File: src/rtl/sleep_ctrl.sv
// Power-gating sequencer for one switchable domain.
// Enters low power with save -> isolate -> power off. Leaves it with power up -> settle ->
// restore -> de-isolate. Entry is triggered by sleep_req or by a run of idle cycles.
//
// Parameters:
//   WAKE_CYCLES  power-up settle cycles spent in PWRUP (1..255)
//   IDLE_CYCLES  consecutive idle cycles before auto-sleep entry (1..255)
// Ports:
//   clk        rising-edge clock
//   rst        synchronous active-high reset
//   sleep_req  level request to enter low-power mode
//   wake_req   level request to exit low-power mode
//   idle       gated domain reports no activity
//   auto_en    enables idle-driven auto-sleep
//   sleep      power switch control, 1 = domain powered off
//   iso        output isolation enable
//   save       one-cycle retention save strobe
//   restore    one-cycle retention restore strobe
//   state      current FSM state encoding
//   wake_done  one-cycle pulse when the domain is fully active again
module sleep_ctrl #(
  parameter int unsigned WAKE_CYCLES = 4,
  parameter int unsigned IDLE_CYCLES = 8
) (
  input  logic       clk,
  input  logic       rst,
  input  logic       sleep_req,
  input  logic       wake_req,
  input  logic       idle,
  input  logic       auto_en,
  output logic       sleep,
  output logic       iso,
  output logic       save,
  output logic       restore,
  output logic [2:0] state,
  output logic       wake_done
);

  typedef enum logic [2:0] {
    StActive  = 3'd0,
    StSave    = 3'd1,
    StIsolate = 3'd2,
    StOff     = 3'd3,
    StPwrup   = 3'd4,
    StRestore = 3'd5,
    StDeiso   = 3'd6
  } state_e;

  localparam logic [7:0] WakeLast = 8'(WAKE_CYCLES - 1);
  localparam logic [7:0] IdleLast = 8'(IDLE_CYCLES - 1);

  state_e     state_q, state_d;
  logic [7:0] settle_q;
  logic [7:0] idle_q;
  logic       pend_q;
  logic       idle_hit;
  logic       auto_trig;

  assign idle_hit  = idle && auto_en;
  // idle_q holds the number of earlier consecutive idle cycles; this cycle completes the run.
  assign auto_trig = idle_hit && (idle_q >= IdleLast);

  always_comb begin
    state_d = state_q;
    case (state_q)
      // wake_req has priority: it blocks both explicit and automatic entry.
      StActive:  if (!wake_req && (sleep_req || auto_trig)) state_d = StSave;
      StSave:    state_d = StIsolate;
      StIsolate: state_d = StOff;
      StOff:     if (wake_req || pend_q) state_d = StPwrup;
      StPwrup:   if (settle_q == WakeLast) state_d = StRestore;
      StRestore: state_d = StDeiso;
      StDeiso:   state_d = StActive;
      default:   state_d = StActive;
    endcase
  end

  // Outputs are registered from the next state so they line up with the state register.
  always_ff @(posedge clk) begin
    if (rst) begin
      state_q   <= StActive;
      settle_q  <= 8'd0;
      idle_q    <= 8'd0;
      pend_q    <= 1'b0;
      sleep     <= 1'b0;
      iso       <= 1'b0;
      save      <= 1'b0;
      restore   <= 1'b0;
      wake_done <= 1'b0;
    end else begin
      state_q <= state_d;

      // Zero on entry to PWRUP, counts while staying there.
      if (state_q == StPwrup && state_d == StPwrup) settle_q <= settle_q + 8'd1;
      else                                          settle_q <= 8'd0;

      // Saturating run length of idle cycles; any break or leaving ACTIVE clears it.
      if (state_q == StActive && state_d == StActive && idle_hit) begin
        if (idle_q != 8'hff) idle_q <= idle_q + 8'd1;
      end else begin
        idle_q <= 8'd0;
      end

      // A wake arriving mid-entry is remembered so OFF is left right after it is reached.
      if ((state_q == StSave || state_q == StIsolate) && wake_req) pend_q <= 1'b1;
      else if (state_d == StPwrup)                                  pend_q <= 1'b0;

      sleep     <= (state_d == StOff);
      iso       <= (state_d == StIsolate) || (state_d == StOff) ||
                   (state_d == StPwrup) || (state_d == StRestore);
      save      <= (state_d == StSave);
      restore   <= (state_d == StRestore);
      wake_done <= (state_d == StDeiso);
    end
  end

  assign state = state_q;

endmodule
File: config.mk
export PLATFORM = ihp-sg13g2
export DESIGN_NAME = sleep_ctrl
export DESIGN_NICKNAME = d
export VERILOG_FILES = /design/src/rtl/sleep_ctrl.sv
export SDC_FILE = /design/constraint.sdc
export NUM_CORES = 1
export LEC_CHECK = 0
export ABC_AREA = 1
export BUFFER_PORTS_ARGS = -buffer_cell sg13g2_buf_2
export CORE_MARGIN = 18
export CORE_UTILIZATION = 51
export DETAILED_ROUTE_END_ITERATION = 12
export PLACE_DENSITY = 0.8
export SLEW_MARGIN = 20
export SYNTH_ARGS = -nofsm -noshare
export SYNTH_HDL_FRONTEND = slang
export SYNTH_SLANG_ARGS = --single-unit
File: constraint.sdc
create_clock -name clk -period 1 [get_ports clk]
set_input_delay 0.05 -clock clk [delete_from_list [all_inputs] [get_ports clk]]
set_output_delay 0.05 -clock clk [all_outputs]
set_load 0.005 [all_outputs]
File: ihp-sg13g2_excerpts/config.mk
# From ihp-sg13g2/config.mk (excerpt)
# The design's config.mk overrides what is set with ?=.
export DONT_USE_CELLS += \
sg13g2_lgcp_1 \
sg13g2_sighold \
sg13g2_slgcp_1 \
sg13g2_dfrbp_2
export CORE_MARGIN ?= 17.5
export PLACE_DENSITY ?= 0.65
export MIN_ROUTING_LAYER    ?= Metal2
export MAX_ROUTING_LAYER    ?= Metal5
File: ihp-sg13g2_excerpts/tech.lef
# From ihp-sg13g2/lef/sg13g2_tech.lef (excerpt)
LAYER Metal1
  TYPE ROUTING ;
  DIRECTION HORIZONTAL ;
  PITCH 0.42 ;
  WIDTH 0.16 ;
END Metal1
LAYER Metal2
  TYPE ROUTING ;
  DIRECTION VERTICAL ;
  PITCH 0.48 ;
  WIDTH 0.20 ;
END Metal2
LAYER Metal3
  TYPE ROUTING ;
  DIRECTION HORIZONTAL ;
  PITCH 0.42 ;
  WIDTH 0.20 ;
END Metal3
LAYER Metal4
  TYPE ROUTING ;
  DIRECTION VERTICAL ;
  PITCH 0.48 ;
  WIDTH 0.20 ;
END Metal4
LAYER Metal5
  TYPE ROUTING ;
  DIRECTION HORIZONTAL ;
  PITCH 0.42 ;
  WIDTH 0.20 ;
END Metal5
# From ihp-sg13g2/lef/sg13g2_stdcell.lef (excerpt)
SITE CoreSite
  CLASS CORE ;
  SIZE 0.48 BY 3.78 ;
END CoreSite
File: ihp-sg13g2_excerpts/setRC.tcl
# From ihp-sg13g2/setRC.tcl (excerpt)
# kohm/um and pF/um, for estimates until the routed wires are extracted.
set_layer_rc -layer Metal2 -resistance 2.53519E-03 -capacitance 1.69121E-04
set_layer_rc -layer Metal3 -resistance 1.54329E-03 -capacitance 1.82832E-04
set_layer_rc -layer Metal4 -resistance 6.31424E-04 -capacitance 1.66454E-04
set_layer_rc -layer Metal5 -resistance 6.84051E-04 -capacitance 8.57431E-05
set_wire_rc -signal -resistance 2.07259E-03 -capacitance 1.73072E-04
set_wire_rc -clock -resistance 2.48603E-03 -capacitance 1.44812E-04
File: ihp-sg13g2_excerpts/cells.lib
/* Excerpt of the cell library that the flow read, with its values unchanged. It holds, for a
   selection of cell families, the type with the most instances after synthesis of the first run.
   Some cells of the worst setup path after layout of the first run are included. Delay tables are
   given for some arcs of that path, cut to the rows and columns near its slews and loads. Other
   cells, attributes and tables are omitted. */
/* ihp-sg13g2/lib/sg13g2_stdcell_typ_1p20V_25C.lib */
library (sg13g2_stdcell_typ_1p20V_25C) {
  delay_model : table_lookup;
  capacitive_load_unit (1,pf);
  leakage_power_unit : "1pW";
  time_unit : "1ns";
  voltage_unit : "1V";
  input_threshold_pct_fall : 50;
  input_threshold_pct_rise : 50;
  nom_temperature : 25;
  nom_voltage : 1.2;
  output_threshold_pct_fall : 50;
  output_threshold_pct_rise : 50;
  slew_lower_threshold_pct_fall : 20;
  slew_lower_threshold_pct_rise : 20;
  slew_upper_threshold_pct_fall : 80;
  slew_upper_threshold_pct_rise : 80;
  operating_conditions (sg13g2_stdcell_typ_1p20V_25C) {
    process : 1;
    temperature : 25;
    voltage : 1.2;
  }
  lu_table_template (TIMING_DELAY_7x7ds1) {
    variable_1 : input_net_transition;
    variable_2 : total_output_net_capacitance;
  }
  cell (sg13g2_a21oi_1) {
    area : 9.072;
    cell_leakage_power : 114.477;
    pin (Y) {
      direction : "output";
      function : "!((A1*A2)+B1)";
      max_capacitance : 0.3;
    }
    pin (A1) {
      direction : "input";
      capacitance : 0.00301392;
    }
    pin (A2) {
      direction : "input";
      capacitance : 0.00304949;
    }
    pin (B1) {
      direction : "input";
      capacitance : 0.00287829;
    }
  }
  cell (sg13g2_dfrbpq_1) {
    area : 48.9888;
    cell_leakage_power : 510.516;
    pin (Q) {
      direction : "output";
      function : "IQ";
      max_capacitance : 0.3;
    }
    pin (CLK) {
      direction : "input";
      capacitance : 0.00276968;
    }
    pin (D) {
      direction : "input";
      capacitance : 0.00141962;
    }
    pin (RESET_B) {
      direction : "input";
      capacitance : 0.00508666;
    }
    ff (IQ,IQN) {
      clear : "RESET_B'";
      clocked_on : "CLK";
      next_state : "D";
    }
  }
  cell (sg13g2_dfrbpq_2) {
    area : 50.8032;
    pin (Q) {
      direction : "output";
      function : "IQ";
      max_capacitance : 0.6;
      timing () {
        related_pin : "CLK";
        timing_sense : non_unate;
        timing_type : rising_edge;
        cell_rise (TIMING_DELAY_7x7ds1) {
          index_1 ("0.0186, 0.0966");
          index_2 ("0.001, 0.0468, 0.078");
          values ( \
            "0.167479, 0.239245, 0.282804", \
            "0.205028, 0.276785, 0.320311" \
          );
        }
      }
    }
    pin (CLK) {
      direction : "input";
      capacitance : 0.00277906;
    }
    pin (D) {
      direction : "input";
      capacitance : 0.00142328;
    }
    pin (RESET_B) {
      direction : "input";
      capacitance : 0.00513072;
    }
    ff (IQ,IQN) {
      clear : "RESET_B'";
      clocked_on : "CLK";
      next_state : "D";
    }
  }
  cell (sg13g2_inv_1) {
    area : 5.4432;
    cell_leakage_power : 63.0032;
    pin (Y) {
      direction : "output";
      function : "!(A)";
      max_capacitance : 0.3;
    }
    pin (A) {
      direction : "input";
      capacitance : 0.00286745;
    }
  }
  cell (sg13g2_inv_2) {
    area : 7.2576;
    pin (Y) {
      direction : "output";
      function : "!(A)";
      max_capacitance : 0.6;
      timing () {
        related_pin : "A";
        timing_sense : negative_unate;
        timing_type : combinational;
        cell_fall (TIMING_DELAY_7x7ds1) {
          index_1 ("0.0186, 0.0966");
          index_2 ("0.001, 0.0468, 0.078");
          values ( \
            "0.0173028, 0.0716669, 0.106156", \
            "0.0342181, 0.117249, 0.15504" \
          );
        }
      }
    }
    pin (A) {
      direction : "input";
      capacitance : 0.00567488;
    }
  }
  cell (sg13g2_nand2_1) {
    area : 7.2576;
    cell_leakage_power : 81.2456;
    pin (Y) {
      direction : "output";
      function : "!(A*B)";
      max_capacitance : 0.3;
    }
    pin (A) {
      direction : "input";
      capacitance : 0.00288593;
    }
    pin (B) {
      direction : "input";
      capacitance : 0.00297812;
    }
  }
  cell (sg13g2_nand3_1) {
    area : 9.072;
    pin (Y) {
      direction : "output";
      function : "!(A*B*C)";
      max_capacitance : 0.3;
      timing () {
        related_pin : "A";
        timing_sense : negative_unate;
        timing_type : combinational;
        cell_rise (TIMING_DELAY_7x7ds1) {
          index_1 ("0.0186, 0.0966");
          index_2 ("0.001, 0.0234, 0.039");
          values ( \
            "0.0256186, 0.0893872, 0.132626", \
            "0.0492942, 0.132368, 0.176997" \
          );
        }
      }
    }
    pin (A) {
      direction : "input";
      capacitance : 0.00287977;
    }
    pin (B) {
      direction : "input";
      capacitance : 0.00300949;
    }
    pin (C) {
      direction : "input";
      capacitance : 0.00297917;
    }
  }
  cell (sg13g2_nor2_1) {
    area : 7.2576;
    cell_leakage_power : 82.9235;
    pin (Y) {
      direction : "output";
      function : "!(A+B)";
      max_capacitance : 0.3;
    }
    pin (A) {
      direction : "input";
      capacitance : 0.00304068;
    }
    pin (B) {
      direction : "input";
      capacitance : 0.00291906;
    }
  }
  cell (sg13g2_nor2_2) {
    area : 10.8864;
    pin (Y) {
      direction : "output";
      function : "!(A+B)";
      max_capacitance : 0.3;
      timing () {
        related_pin : "B";
        timing_sense : negative_unate;
        timing_type : combinational;
        cell_fall (TIMING_DELAY_7x7ds1) {
          index_1 ("0.0186, 0.0966");
          index_2 ("0.001, 0.0234");
          values ( \
            "0.0197571, 0.0476104", \
            "0.0386333, 0.0870498" \
          );
        }
      }
    }
    pin (A) {
      direction : "input";
      capacitance : 0.00580332;
    }
    pin (B) {
      direction : "input";
      capacitance : 0.00560432;
    }
  }
}
* Cells and area after synthesis of the first run, for the excerpt's cell types
Instances and area:
- dfrbpq_1 | count 25, area 1224.7 um2
- nor2_1 | count 24, area 174.2 um2
- inv_1 | count 14, area 76.2 um2
- nand2_1 | count 11, area 79.8 um2
- nor2_2 | count 8, area 87.1 um2
- a21oi_1 | count 7, area 63.5 um2
- nand3_1 | count 7, area 63.5 um2
- inv_2 | count 3, area 21.8 um2
- other types (20) | count 41, area 450.0 um2
- all cells | count 140, area 2240.8 um2

* Worst setup path after layout of the first run, arc by arc
Loads are pin plus wire capacitance. Wire resistance can move a delay away from a plain table lookup.
Launch: path kind reg2reg, launch clock arrival 0.2068 ns
Arcs:
- dfrbpq_2 | pins CLK to Q, edge in and out rise to rise, input wire delay 0.0000 ns, slew at the input 0.0832 ns, fanout 2, load 0.0177 pF, arc delay 0.2246 ns
- buf_8 | pins A to X, edge in and out rise to rise, input wire delay 0.0004 ns, slew at the input 0.0486 ns, fanout 3, load 0.0180 pF, arc delay 0.0770 ns
- nor3_2 | pins C to Y, edge in and out rise to fall, input wire delay 0.0001 ns, slew at the input 0.0236 ns, fanout 2, load 0.0084 pF, arc delay 0.0322 ns
- nand3_1 | pins A to Y, edge in and out fall to rise, input wire delay 0.0001 ns, slew at the input 0.0364 ns, fanout 1, load 0.0075 pF, arc delay 0.0507 ns
- nor2_2 | pins B to Y, edge in and out rise to fall, input wire delay 0.0001 ns, slew at the input 0.0499 ns, fanout 1, load 0.0068 pF, arc delay 0.0366 ns
- nor2_2 | pins A to Y, edge in and out fall to rise, input wire delay 0.0000 ns, slew at the input 0.0257 ns, fanout 2, load 0.0110 pF, arc delay 0.0714 ns
- inv_2 | pins A to Y, edge in and out rise to fall, input wire delay 0.0001 ns, slew at the input 0.0636 ns, fanout 2, load 0.0097 pF, arc delay 0.0405 ns
- a21oi_2 | pins B1 to Y, edge in and out fall to rise, input wire delay 0.0001 ns, slew at the input 0.0276 ns, fanout 3, load 0.0153 pF, arc delay 0.0862 ns
- nand2_2 | pins A to Y, edge in and out rise to fall, input wire delay 0.0001 ns, slew at the input 0.0865 ns, fanout 2, load 0.0088 pF, arc delay 0.0662 ns
- or2_2 | pins B to X, edge in and out fall to fall, input wire delay 0.0001 ns, slew at the input 0.0485 ns, fanout 6, load 0.0425 pF, arc delay 0.1982 ns
- nor2_2 | pins A to Y, edge in and out fall to rise, input wire delay 0.0003 ns, slew at the input 0.0952 ns, fanout 1, load 0.0071 pF, arc delay 0.0825 ns
End of the path: arrival time 1.1744 ns, data required time 1.0842 ns, path slack -0.0902 ns

==> results of run 1 <==
==> per-layer routing <==
metal	GRT usage, %	part of all wire, %	up-vias
Metal5	0	0	-
Metal4	0	7.8	0
Metal3	7.88	33	57
Metal2	20.2	59	525
Metal1	-	-	649
==> power breakdown <==
group | total [mW] | internal, mW | switching (mW)
sequential | 1.38 | 1.37 | 0.00963
clock | 0.329 | 0.110 | 0.219
combinational | 0.179 | 0.0811 | 0.0984
total | 1.88 | 1.56 | 0.327
==> state kept, by name (all words and copies together), names as in the netlist <==
signal	flops
settle_q	8
pend_q	1
wake_done	1
save	1
sleep	1
state	3
restore	1
iso	1
idle_q	8
==> cell families after synthesis <==
kind of cell / after synthesis
and+or+nand+nor: 80
AOI/OAI and AO/OA: 9
xor gates and xnor gates: 4
DFF: 25
other: 1
buffers and inverters: 21
==> layout make-up <==
class	count	area, um^2	area share [%]
clock buffers	5	45.4	1.40
clock inverters	3	16.3	0.504
inverters	18	118	3.64
multi-input cells	93	1010	31.2
flip-flops and latches	25	1240	38.2
tie cells	25	181	5.60
repair buffers	78	633	19.5
==> Yosys cell counts (all sizes together) (2+ instances only) <==
| cell type | count |
|---|---|
| nor3 | 12 |
| inv | 18 |
| buf | 3 |
| xor2 | 2 |
| nor4 | 3 |
| dfrbpq | 25 |
| nor2b | 6 |
| nand2 | 16 |
| nand3 | 7 |
| nor2 | 32 |
| or2 | 2 |
| a21oi | 8 |
| xnor2 | 2 |
==> through the flow <==
step / util (%) / TNS, ns
floorplan: - / -0.000468
finish: 76.7 / -1.01
CTS: 74.8 / -0.669
detailed placement: 66.5 / -1.25
global route: 76.7 / -2.44
global placement: 66.5 / -0.446
==> worst max-delay path: cells and delay by family (launching register included) <==
kind	cells	cell delay, ns
buf+inv	2	0.12
simple gates	7	0.54
compound gates	1	0.09
flops	1	0.22
==> path summary, 6_finish.rpt <==
check	start	to
worst min register to register	pend_q	pend_q
worst max-delay path	state[0]	idle_q[3]
worst min-delay path	wake_req	pend_q
worst max register to register	state[0]	idle_q[3]
==> repair_timing <==
action,CTS,global route
hold buffers,1,0
setup buffers,21,8
setup endpoints to repair,18,19
pin swaps,10,8
resized for setup,28,8
endpoints found under the hold margin,1,0
==> run_results.csv, run 1 <==
group,metric,value,unit
sta,maxSlewHeadroom,94.2,%
yosys,ys_ff_latch,25,
detailed_routing,metal2Wirelength,2910,um
yosys,synth_area_leaders,"dfrbpq_1 55%, nor2_1 7.8%, nor3_1 4.5%",
sta,drv_slew,0,
detailed_routing,drt-total-wl,4910,um
sta,maxClockFrequency,917,MHz
worst_setup_path,cp_slowest_cell,"dfrbpq_2",
placement,place.gp.congestion,0.453,
power_and_ir_drop,vdd_drop_max,9.20,mV
die,initial_core_util,53.0,%
yosys,synth_top_area_share,54.7,%
yosys,synthSimpleGateAreaFrac,32.3,%
hold_path,holdPathStages,3,
global_route,antenna_found_initial,0,
status,status,"finished, violations left",
cells_and_area,antenna_cells,0,
run,maxCapViolCount,0,
detailed_routing,drtIter0Drc,94,
cts,clk_path_buf_depth,2,
placement,dp.cells,213,
cells_and_area,mostFrequentLayoutCell,"buf_1",
worst_setup_path,path_cells,"buf_8 > nor3_2 > nand3_1 > nor2_2 > nor2_2 > inv_2 > a21oi_2 > nand2_2 > or2_2 > nor2_2",
cts,worstSkewPairLatency,0.21,ns
detailed_routing,dr_wl_metal4,384,um
yosys,synth_xor_xnor_area_share,2.59,%
yosys,synth.largest_area_cell,"dfrbpq_1",
status,violations,"negative setup slack",
die,io_pins,14,
detailed_routing,dr.pass1.iters,4,
cts,cts_buffers,5,
detailed_routing,dr_wl_metal3,1610,um
hold_path,hp-class,"in -> reg",
cells_and_area,final_cells,247,
detailed_routing,ant_nets,0,
global_route,overflow,0,
yosys,syn-mean-instance-area,16.0,um^2
yosys,synth_flop_cell,"dfrbpq_1",
worst_setup_path,path_common_cell,"nor2_2",
yosys,yosysSeqAreaShare,54.7,%
worst_setup_path,cp_max_fo,6,
yosys,synthMuxAreaShare,0,%
placement,post-place-ws,-0.112,ns
yosys,ys_warn_count,1,
cells_and_area,fin_area,0.00324,mm^2
power_and_ir_drop,p_leak,81.1,nW
sta,fin_ws,-0.0902,ns
placement,placement.io_buffers,13,
cells_and_area,area_growth,44.7,%
cts,clkSinkCount,25,
sta,post-route-period-util,109,%
sta,finClkSkew,0.0145,ns
worst_setup_path,rr_worst_depth,10,
sta,rsz0062_at_grt,"true",
sta,worst_pin_slew,0.146,ns
die,taps,0,
cells_and_area,nets,252,
sta,whs,0.0715,ns
yosys,synth_area,0.00224,mm^2
cts,htree_levels,2,
cts,cts_root_buf,"buf_2",
global_route,grt_pass1_wl,7460,um
sta,hold_viol_final,0,
yosys,synth_comb_area_leader,"simple AND/OR/NAND/NOR gates",
cts,clkTransAtPathRegs,0.08,ns
detailed_routing,vias,1231,
detailed_routing,vias_per_cell,4.98,
global_route,grt_start_max_net_pins,9,
power_and_ir_drop,p_total,1.88,mW
placement,place_area,0.00281,mm^2
worst_setup_path,r2r_slack,-0.09,ns
die,rows,17,
sta,finalSetupViolCount,18,
placement,place.detailed.hpwl,3190,um
detailed_routing,wire_per_inst,19.9,um
yosys,ys_types,28,
worst_setup_path,critPathKind,"reg -> reg",
power_and_ir_drop,power_density,581,mW/mm^2
detailed_routing,drcViolationCount,0,
die,die_x,102,um
die,die_h,102,um
yosys,synth_compound_area_share,3.89,%
cells_and_area,drive_above_1_share,33.6,%
cells_and_area,layout_common_cells,"61 x buf_1, 25 x tiehi, 19 x buf_2",
cells_and_area,nFillCells,180,
worst_setup_path,max_stage_delay,0.22,ns
worst_setup_path,cp.required,1.08,ns
global_route,grt_usage,6.57,%
worst_setup_path,cp-end-kind,"register",
global_route,first_global_vias,1176,
sta,period_minus_slack,1.09,ns
sta,fanout_violations,0,
die,die_area,0.0105,mm^2
worst_setup_path,worst_setup_path_start_kind,"register",
worst_setup_path,crit_arrival,1.17,ns
cts,cts_tree,"built",
die,coreArea,0.00423,mm^2
yosys,netlist_instances,140,
(Power assumes the default switching activity.)
==> run 2: changes to the inputs <==
BUFFER_PORTS_ARGS = -buffer_cell sg13g2_buf_4   (was -buffer_cell sg13g2_buf_2)
CTS_BUF_LIST = sg13g2_buf_16   (was not set)
==> run 2 against run 1 <==
Sequential power barely moved. Sequential share of layout area fell by 1.5 points. Clock skew fell by 0.012 ns. Count of clock-buffer cells in the layout did not move. Worst setup slack got worse by 0.011 ns. The run still ends with negative setup slack unresolved. Global-route usage fell by 0.13 points. First-iteration DRC count rose by 9.6%. Critical path depth fell by 2. Flip-flop and latch count did not move. Hold slack got worse by 0.00081 ns. Maximum frequency fell by 1.0%. Wire length fell by 0.33%. Largest power group unchanged.
==> run_results.csv, run 2 (synthesis gave the netlist of run 1 again) <==
group,metric,value,unit
status,status,"finished, violations left",
status,violations,"negative setup slack",
worst_setup_path,crit_arrival,1.11,ns
worst_setup_path,cp_slowest_cell,"dfrbpq_2",
worst_setup_path,critPathKind,"reg -> reg",
sta,tns,-1.40,ns
detailed_routing,drtIter0Drc,103,
cts,worstSkewPairLatency,0.13,ns
global_route,first_global_vias,1144,
hold_path,hp-class,"in -> reg",
cts,clkSinkCount,25,
cells_and_area,drive_above_1_share,33.2,%
sta,rsz0062_at_grt,"true",
detailed_routing,metal2Wirelength,2910,um
worst_setup_path,rr_endpoint,"settle_q[2]",
detailed_routing,vias_per_cell,5.27,
power_and_ir_drop,switching_share,15.3,%
worst_setup_path,cp_max_fo,8,
sta,fin_ws,-0.101,ns
cells_and_area,antenna_cells,0,
worst_setup_path,crit_start,"state[0]",
power_and_ir_drop,p_seq_share,53.8,%
placement,placement.io_buffers,13,
power_and_ir_drop,p_clk_share,39.7,%
placement,post-place-ws,-0.107,ns
worst_setup_path,timing.rr.start,"state[0]",
worst_setup_path,worstSetupEndpoint,"settle_q[2]",
power_and_ir_drop,power_frac_comb,6.6,%
power_and_ir_drop,power_density,769,mW/mm^2
die,initial_core_util,53.0,%
detailed_routing,vias,1254,
sta,post-route-period-util,110,%
detailed_routing,wire_per_inst,20.5,um
cells_and_area,nets,243,
worst_setup_path,rr_worst_depth,8,
die,die_h,102,um
sta,finalSetupViolCount,18,
global_route,overflow,0,
sta,maxSlewHeadroom,92.3,%
placement,place.detailed.hpwl,3190,um
sta,fanout_violations,0,
global_route,grt_usage,6.44,%
cells_and_area,mostFrequentLayoutCell,"buf_1",
detailed_routing,ant_nets,0,
power_and_ir_drop,vdd_drop_max,13.8,mV
run,maxCapViolCount,0,
cts,cts_root_buf,"buf_16",
detailed_routing,drcViolationCount,0,
cts,cts_tree,"built",
cells_and_area,layout_common_cells,"52 x buf_1, 25 x tiehi, 18 x nor2_1",
cts,clk_path_buf_depth,2,
detailed_routing,dr_wl_metal3,1530,um
power_and_ir_drop,p_leak,78.6,nW
cts,htree_levels,2,
detailed_routing,dr_wl_metal4,453,um
global_route,antenna_found_initial,0,
global_route,grt_pass1_wl,7320,um
cells_and_area,area_growth,50.9,%
power_and_ir_drop,power.switching,0.399,mW
die,die_area,0.0105,mm^2
worst_setup_path,path_cells,"nor2b_2 > nor2_2 > nor2_2 > inv_2 > a21oi_2 > nand3_1 > buf_8 > nor3_2",
cts,clkTransAtPathRegs,0.02,ns
sta,worst_pin_slew,0.193,ns
worst_setup_path,path_common_cell,"nor2_2",
sta,period_minus_slack,1.10,ns
detailed_routing,dr.pass1.iters,4,
power_and_ir_drop,internal-power,2.20,mW
sta,hold_viol_final,0,
worst_setup_path,max_stage_delay,0.20,ns
die,rows,17,
cts,cts_buffers,5,
sta,finClkSkew,0.00299,ns
worst_setup_path,cp.required,1.00,ns
sta,maxClockFrequency,908,MHz
die,die_x,102,um
placement,place.gp.congestion,0.451,
worst_setup_path,worst_setup_path_start_kind,"register",
worst_setup_path,r2r_slack,-0.10,ns
worst_setup_path,cp-end-kind,"register",
sta,drv_slew,0,
global_route,grt_start_max_net_pins,9,
die,coreArea,0.00423,mm^2
detailed_routing,drt-total-wl,4890,um
die,taps,0,
die,io_pins,14,
-- run 2: cell count changes in the layout (fill, tap and decap cells not counted), sizes merged --
cell         before  now
buf              82   74
dlygate4sd3       1    0
-- run 2: worst max-delay path, delay by kind of cell (launching register included) --
family / cells / cell delay [ns]
compound gates: 1 / 0.09
simple gates: 5 / 0.50
flops: 1 / 0.20
buf+inv: 2 / 0.19
-- run 2: final cells by class --
cell class | instances | area, um^2
clock buffer | 5 | 227
tie | 25 | 181
clock inverter | 3 | 16.3
inverter | 18 | 112
sequential | 25 | 1240
fill | 166 | 844
timing repair buffer | 69 | 617
multi-input combinational | 93 | 989
-- run 2: how the worst min path moves through the flow --
stage	startpoint	to	slack, ns	cells past startpoint
2_1_floorplan	wake_req	pend_q	0.17	2
3_3_place_gp	rst	restore	0.21	2
3_5_place_dp	rst	restore	0.21	2
4_1_cts	rst	restore	0.07	2
5_1_grt	rst	restore	0.08	2
6_report	rst	restore	0.07	2
-- run 2: per-layer routing --
layer | share of wire [%] | vias up | track usage (%)
Metal5 | 0 | - | 0
Metal3 | 31 | 71 | 7.50
Metal1 | - | 637 | -
Metal4 | 9.3 | 0 | 0.0934
Metal2 | 59 | 546 | 20.0
-- run 2: power by group through the flow --
stage | combinational, mW | sequential, mW | clock, mW
2_1_floorplan | 0.0679 | 1.40 | 0
3_3_place_gp | 0.130 | 1.40 | 0
3_5_place_dp | 0.137 | 1.40 | 0
4_1_cts | 0.149 | 1.40 | 1.04
5_1_grt | 0.183 | 1.40 | 1.08
6_report | 0.170 | 1.40 | 1.03
-- run 2: through the flow --
stage,utilization [%],area [um^2],cells,power [mW],hold WS [ns]
2_1_floorplan,-,2420,164,1.47,0.166
3_3_place_gp,68.9,2910,217,1.53,0.210
3_5_place_dp,68.9,2910,217,1.54,0.209
4_1_cts,78.7,3330,235,2.59,0.0660
5_1_grt,80.0,3380,238,2.66,0.0770
6_report,80.0,3380,238,2.60,0.0707
-- run 2: timing repair --
action                     4_1_cts  5_1_grt
setup endpoints to repair       17       19
resized for setup               22       10
pin swaps                       19       19
hold buffers                     0        0
setup buffers                   11        3
==> run 3: changes to the inputs <==
CORE_UTILIZATION = 57   (was 51)
PLACE_DENSITY = 0.84   (was 0.8)
clock period = 1.2 ns   (was 1 ns; I/O delays follow)
==> run 3 against run 2 <==
The run now ends clean. Non-clock buffer count down 50. Hold slack lost 0.00089 ns. Sequential power shrank 17%. Total power is 19% lower. Wire length shrank 27%. Die area is 6.9% lower. Global-route usage is 0.95 points lower. Via count fell by 24%.
==> run_results.csv, run 3 (synthesis gave the netlist of run 1 again) <==
group,metric,value,unit
sta,tns,0,ns
detailed_routing,drtIter0Drc,44,
power_and_ir_drop,power_density,733,mW/mm^2
detailed_routing,metal2Wirelength,2260,um
worst_setup_path,crit_family,"simple AND/OR/NAND/NOR gates",
detailed_routing,vias,949,
cts,cts_tree,"built",
placement,place.detailed.hpwl,2740,um
die,rows,16,
cells_and_area,regArea,0.00123,mm^2
die,coreArea,0.00377,mm^2
cts,ctsHoldBuffers,0,
detailed_routing,dr_wl_metal3,1230,um
global_route,grt_pass1_wl,5760,um
cells_and_area,area_growth,28.9,%
worst_setup_path,cp_max_fo,8,
sta,maxSlewHeadroom,93.8,%
sta,fanout_violations,0,
cells_and_area,multiInputGateArea,885,um^2
cts,cts_root_buf,"buf_16",
global_route,grt_usage,5.49,%
detailed_routing,drcViolationCount,0,
power_and_ir_drop,p_leak,74.8,nW
placement,placement.io_buffers,13,
global_route,antenna_found_initial,0,
sta,maxClockFrequency,883,MHz
cells_and_area,mostFrequentLayoutCell,"tiehi",
placement,dp.cells,176,
sta,post-route-period-util,94.4,%
detailed_routing,drt-total-wl,3550,um
detailed_routing,wire_per_inst,18.9,um
cells_and_area,nets,193,
global_route,grt_start_max_net_pins,9,
cells_and_area,drive_above_1_share,26.6,%
die,io_pins,14,
worst_setup_path,crit_arrival,1.13,ns
placement,place.gp.congestion,0.436,
sta,hold_viol_final,0,
worst_setup_path,path_cells,"nor3_2 > nand3_1 > nand2_1 > nand2_1 > a21oi_2 > nand3_1 > buf_4 > nor3_1",
power_and_ir_drop,vdd_drop_max,6.36,mV
cells_and_area,nFillCells,162,
detailed_routing,vias_per_cell,5.05,
cells_and_area,antenna_cells,0,
worst_setup_path,max_stage_delay,0.21,ns
worst_setup_path,worst_setup_path_start_kind,"register",
sta,drv_slew,0,
cts,clkSinkCount,25,
cts,clk_path_buf_depth,2,
worst_setup_path,cp.buffers_inverters,1,
global_route,overflow,0,
run,maxCapViolCount,0,
detailed_routing,dr.pass1.iters,3,
detailed_routing,ant_nets,0,
worst_setup_path,cp-end-kind,"register",
cts,clkTransAtPathRegs,0.02,ns
sta,period_minus_slack,1.13,ns
die,die_area,0.00974,mm^2
worst_setup_path,critPathKind,"reg -> reg",
worst_setup_path,cp.required,1.20,ns
die,die_x,98.7,um
cts,htree_levels,2,
die,taps,0,
cts,cts_buffers,5,
hold_path,hp-class,"in -> reg",
cts,worstSkewPairLatency,0.13,ns
status,status,"complete, no violations",
global_route,first_global_vias,971,
cells_and_area,final_cells,188,
worst_setup_path,cp_slowest_cell,"dfrbpq_1",
die,initial_core_util,59.4,%
die,die_h,98.7,um
detailed_routing,dr_wl_metal4,61,um
cells_and_area,layout_common_cells,"25 x tiehi, 24 x nor2_1, 23 x dfrbpq_1",
sta,worst_pin_slew,0.157,ns
sta,finClkSkew,0.000785,ns
sta,finalSetupViolCount,0,
[run 3: cell types whose count changed in the layout (fill, tap and decap cells not counted), moves of 6 or more]
cell | before | now
dfrbpq_1 | 17 | 23
dfrbpq_2 | 8 | 2
buf_1 | 52 | 5
nor3_1 | 3 | 10
nor3_2 | 9 | 2
nor2_2 | 14 | 8
nor2_1 | 18 | 24
[run 3: cell type report]
class | instances | area share, %
multi-input combinational | 93 | 30.7
clock buffer | 5 | 7.85
clock inverter | 3 | 0.565
tie | 25 | 6.28
timing repair buffer | 19 | 8.29
inverter | 18 | 3.83
sequential | 25 | 42.5
[run 3: timing repair]
action                     CTS  global route
setup buffers                0             5
gates resized for setup      0             7
setup endpoints to repair    0            14
[run 3: worst paths after layout]
check / from / end / slack, ns / depth (start not counted)
max: idle_q[5] / settle_q[1] / 0.07 / 8
min: rst / restore / 0.07 / 2
max reg2reg: idle_q[5] / settle_q[1] / 0.07 / 8
min reg2reg: settle_q[0] / settle_q[0] / 0.30 / 1
[run 3: power breakdown]
part	internal [mW]	switching, mW
combinational	0.0416	0.0532
clock	0.614	0.245
sequential	1.15	0.00902
total	1.81	0.307
[run 3: per-stage QoR]
step	total power [mW]	utilization (%)	instance area, um^2	setup WS, ns	hold slack, ns
after floorplan	1.22	-	2410	0.188	0.176
after global placement	1.26	68.6	2590	0.0489	0.209
after detailed placement	1.26	68.6	2590	0.0279	0.209
after CTS	2.12	75.0	2830	0.0105	0.0667
after global routing	2.17	76.5	2890	-0.0502	0.0726
final	2.12	76.5	2890	0.0673	0.0698
[run 3: routing by layer]
metal	vias to the layer above	global-route usage (%)	share of wire, %
Metal2	410	16.1	64
Metal5	-	0	0
Metal3	8	7.09	35
Metal4	0	0	1.7
Metal1	531	-	-
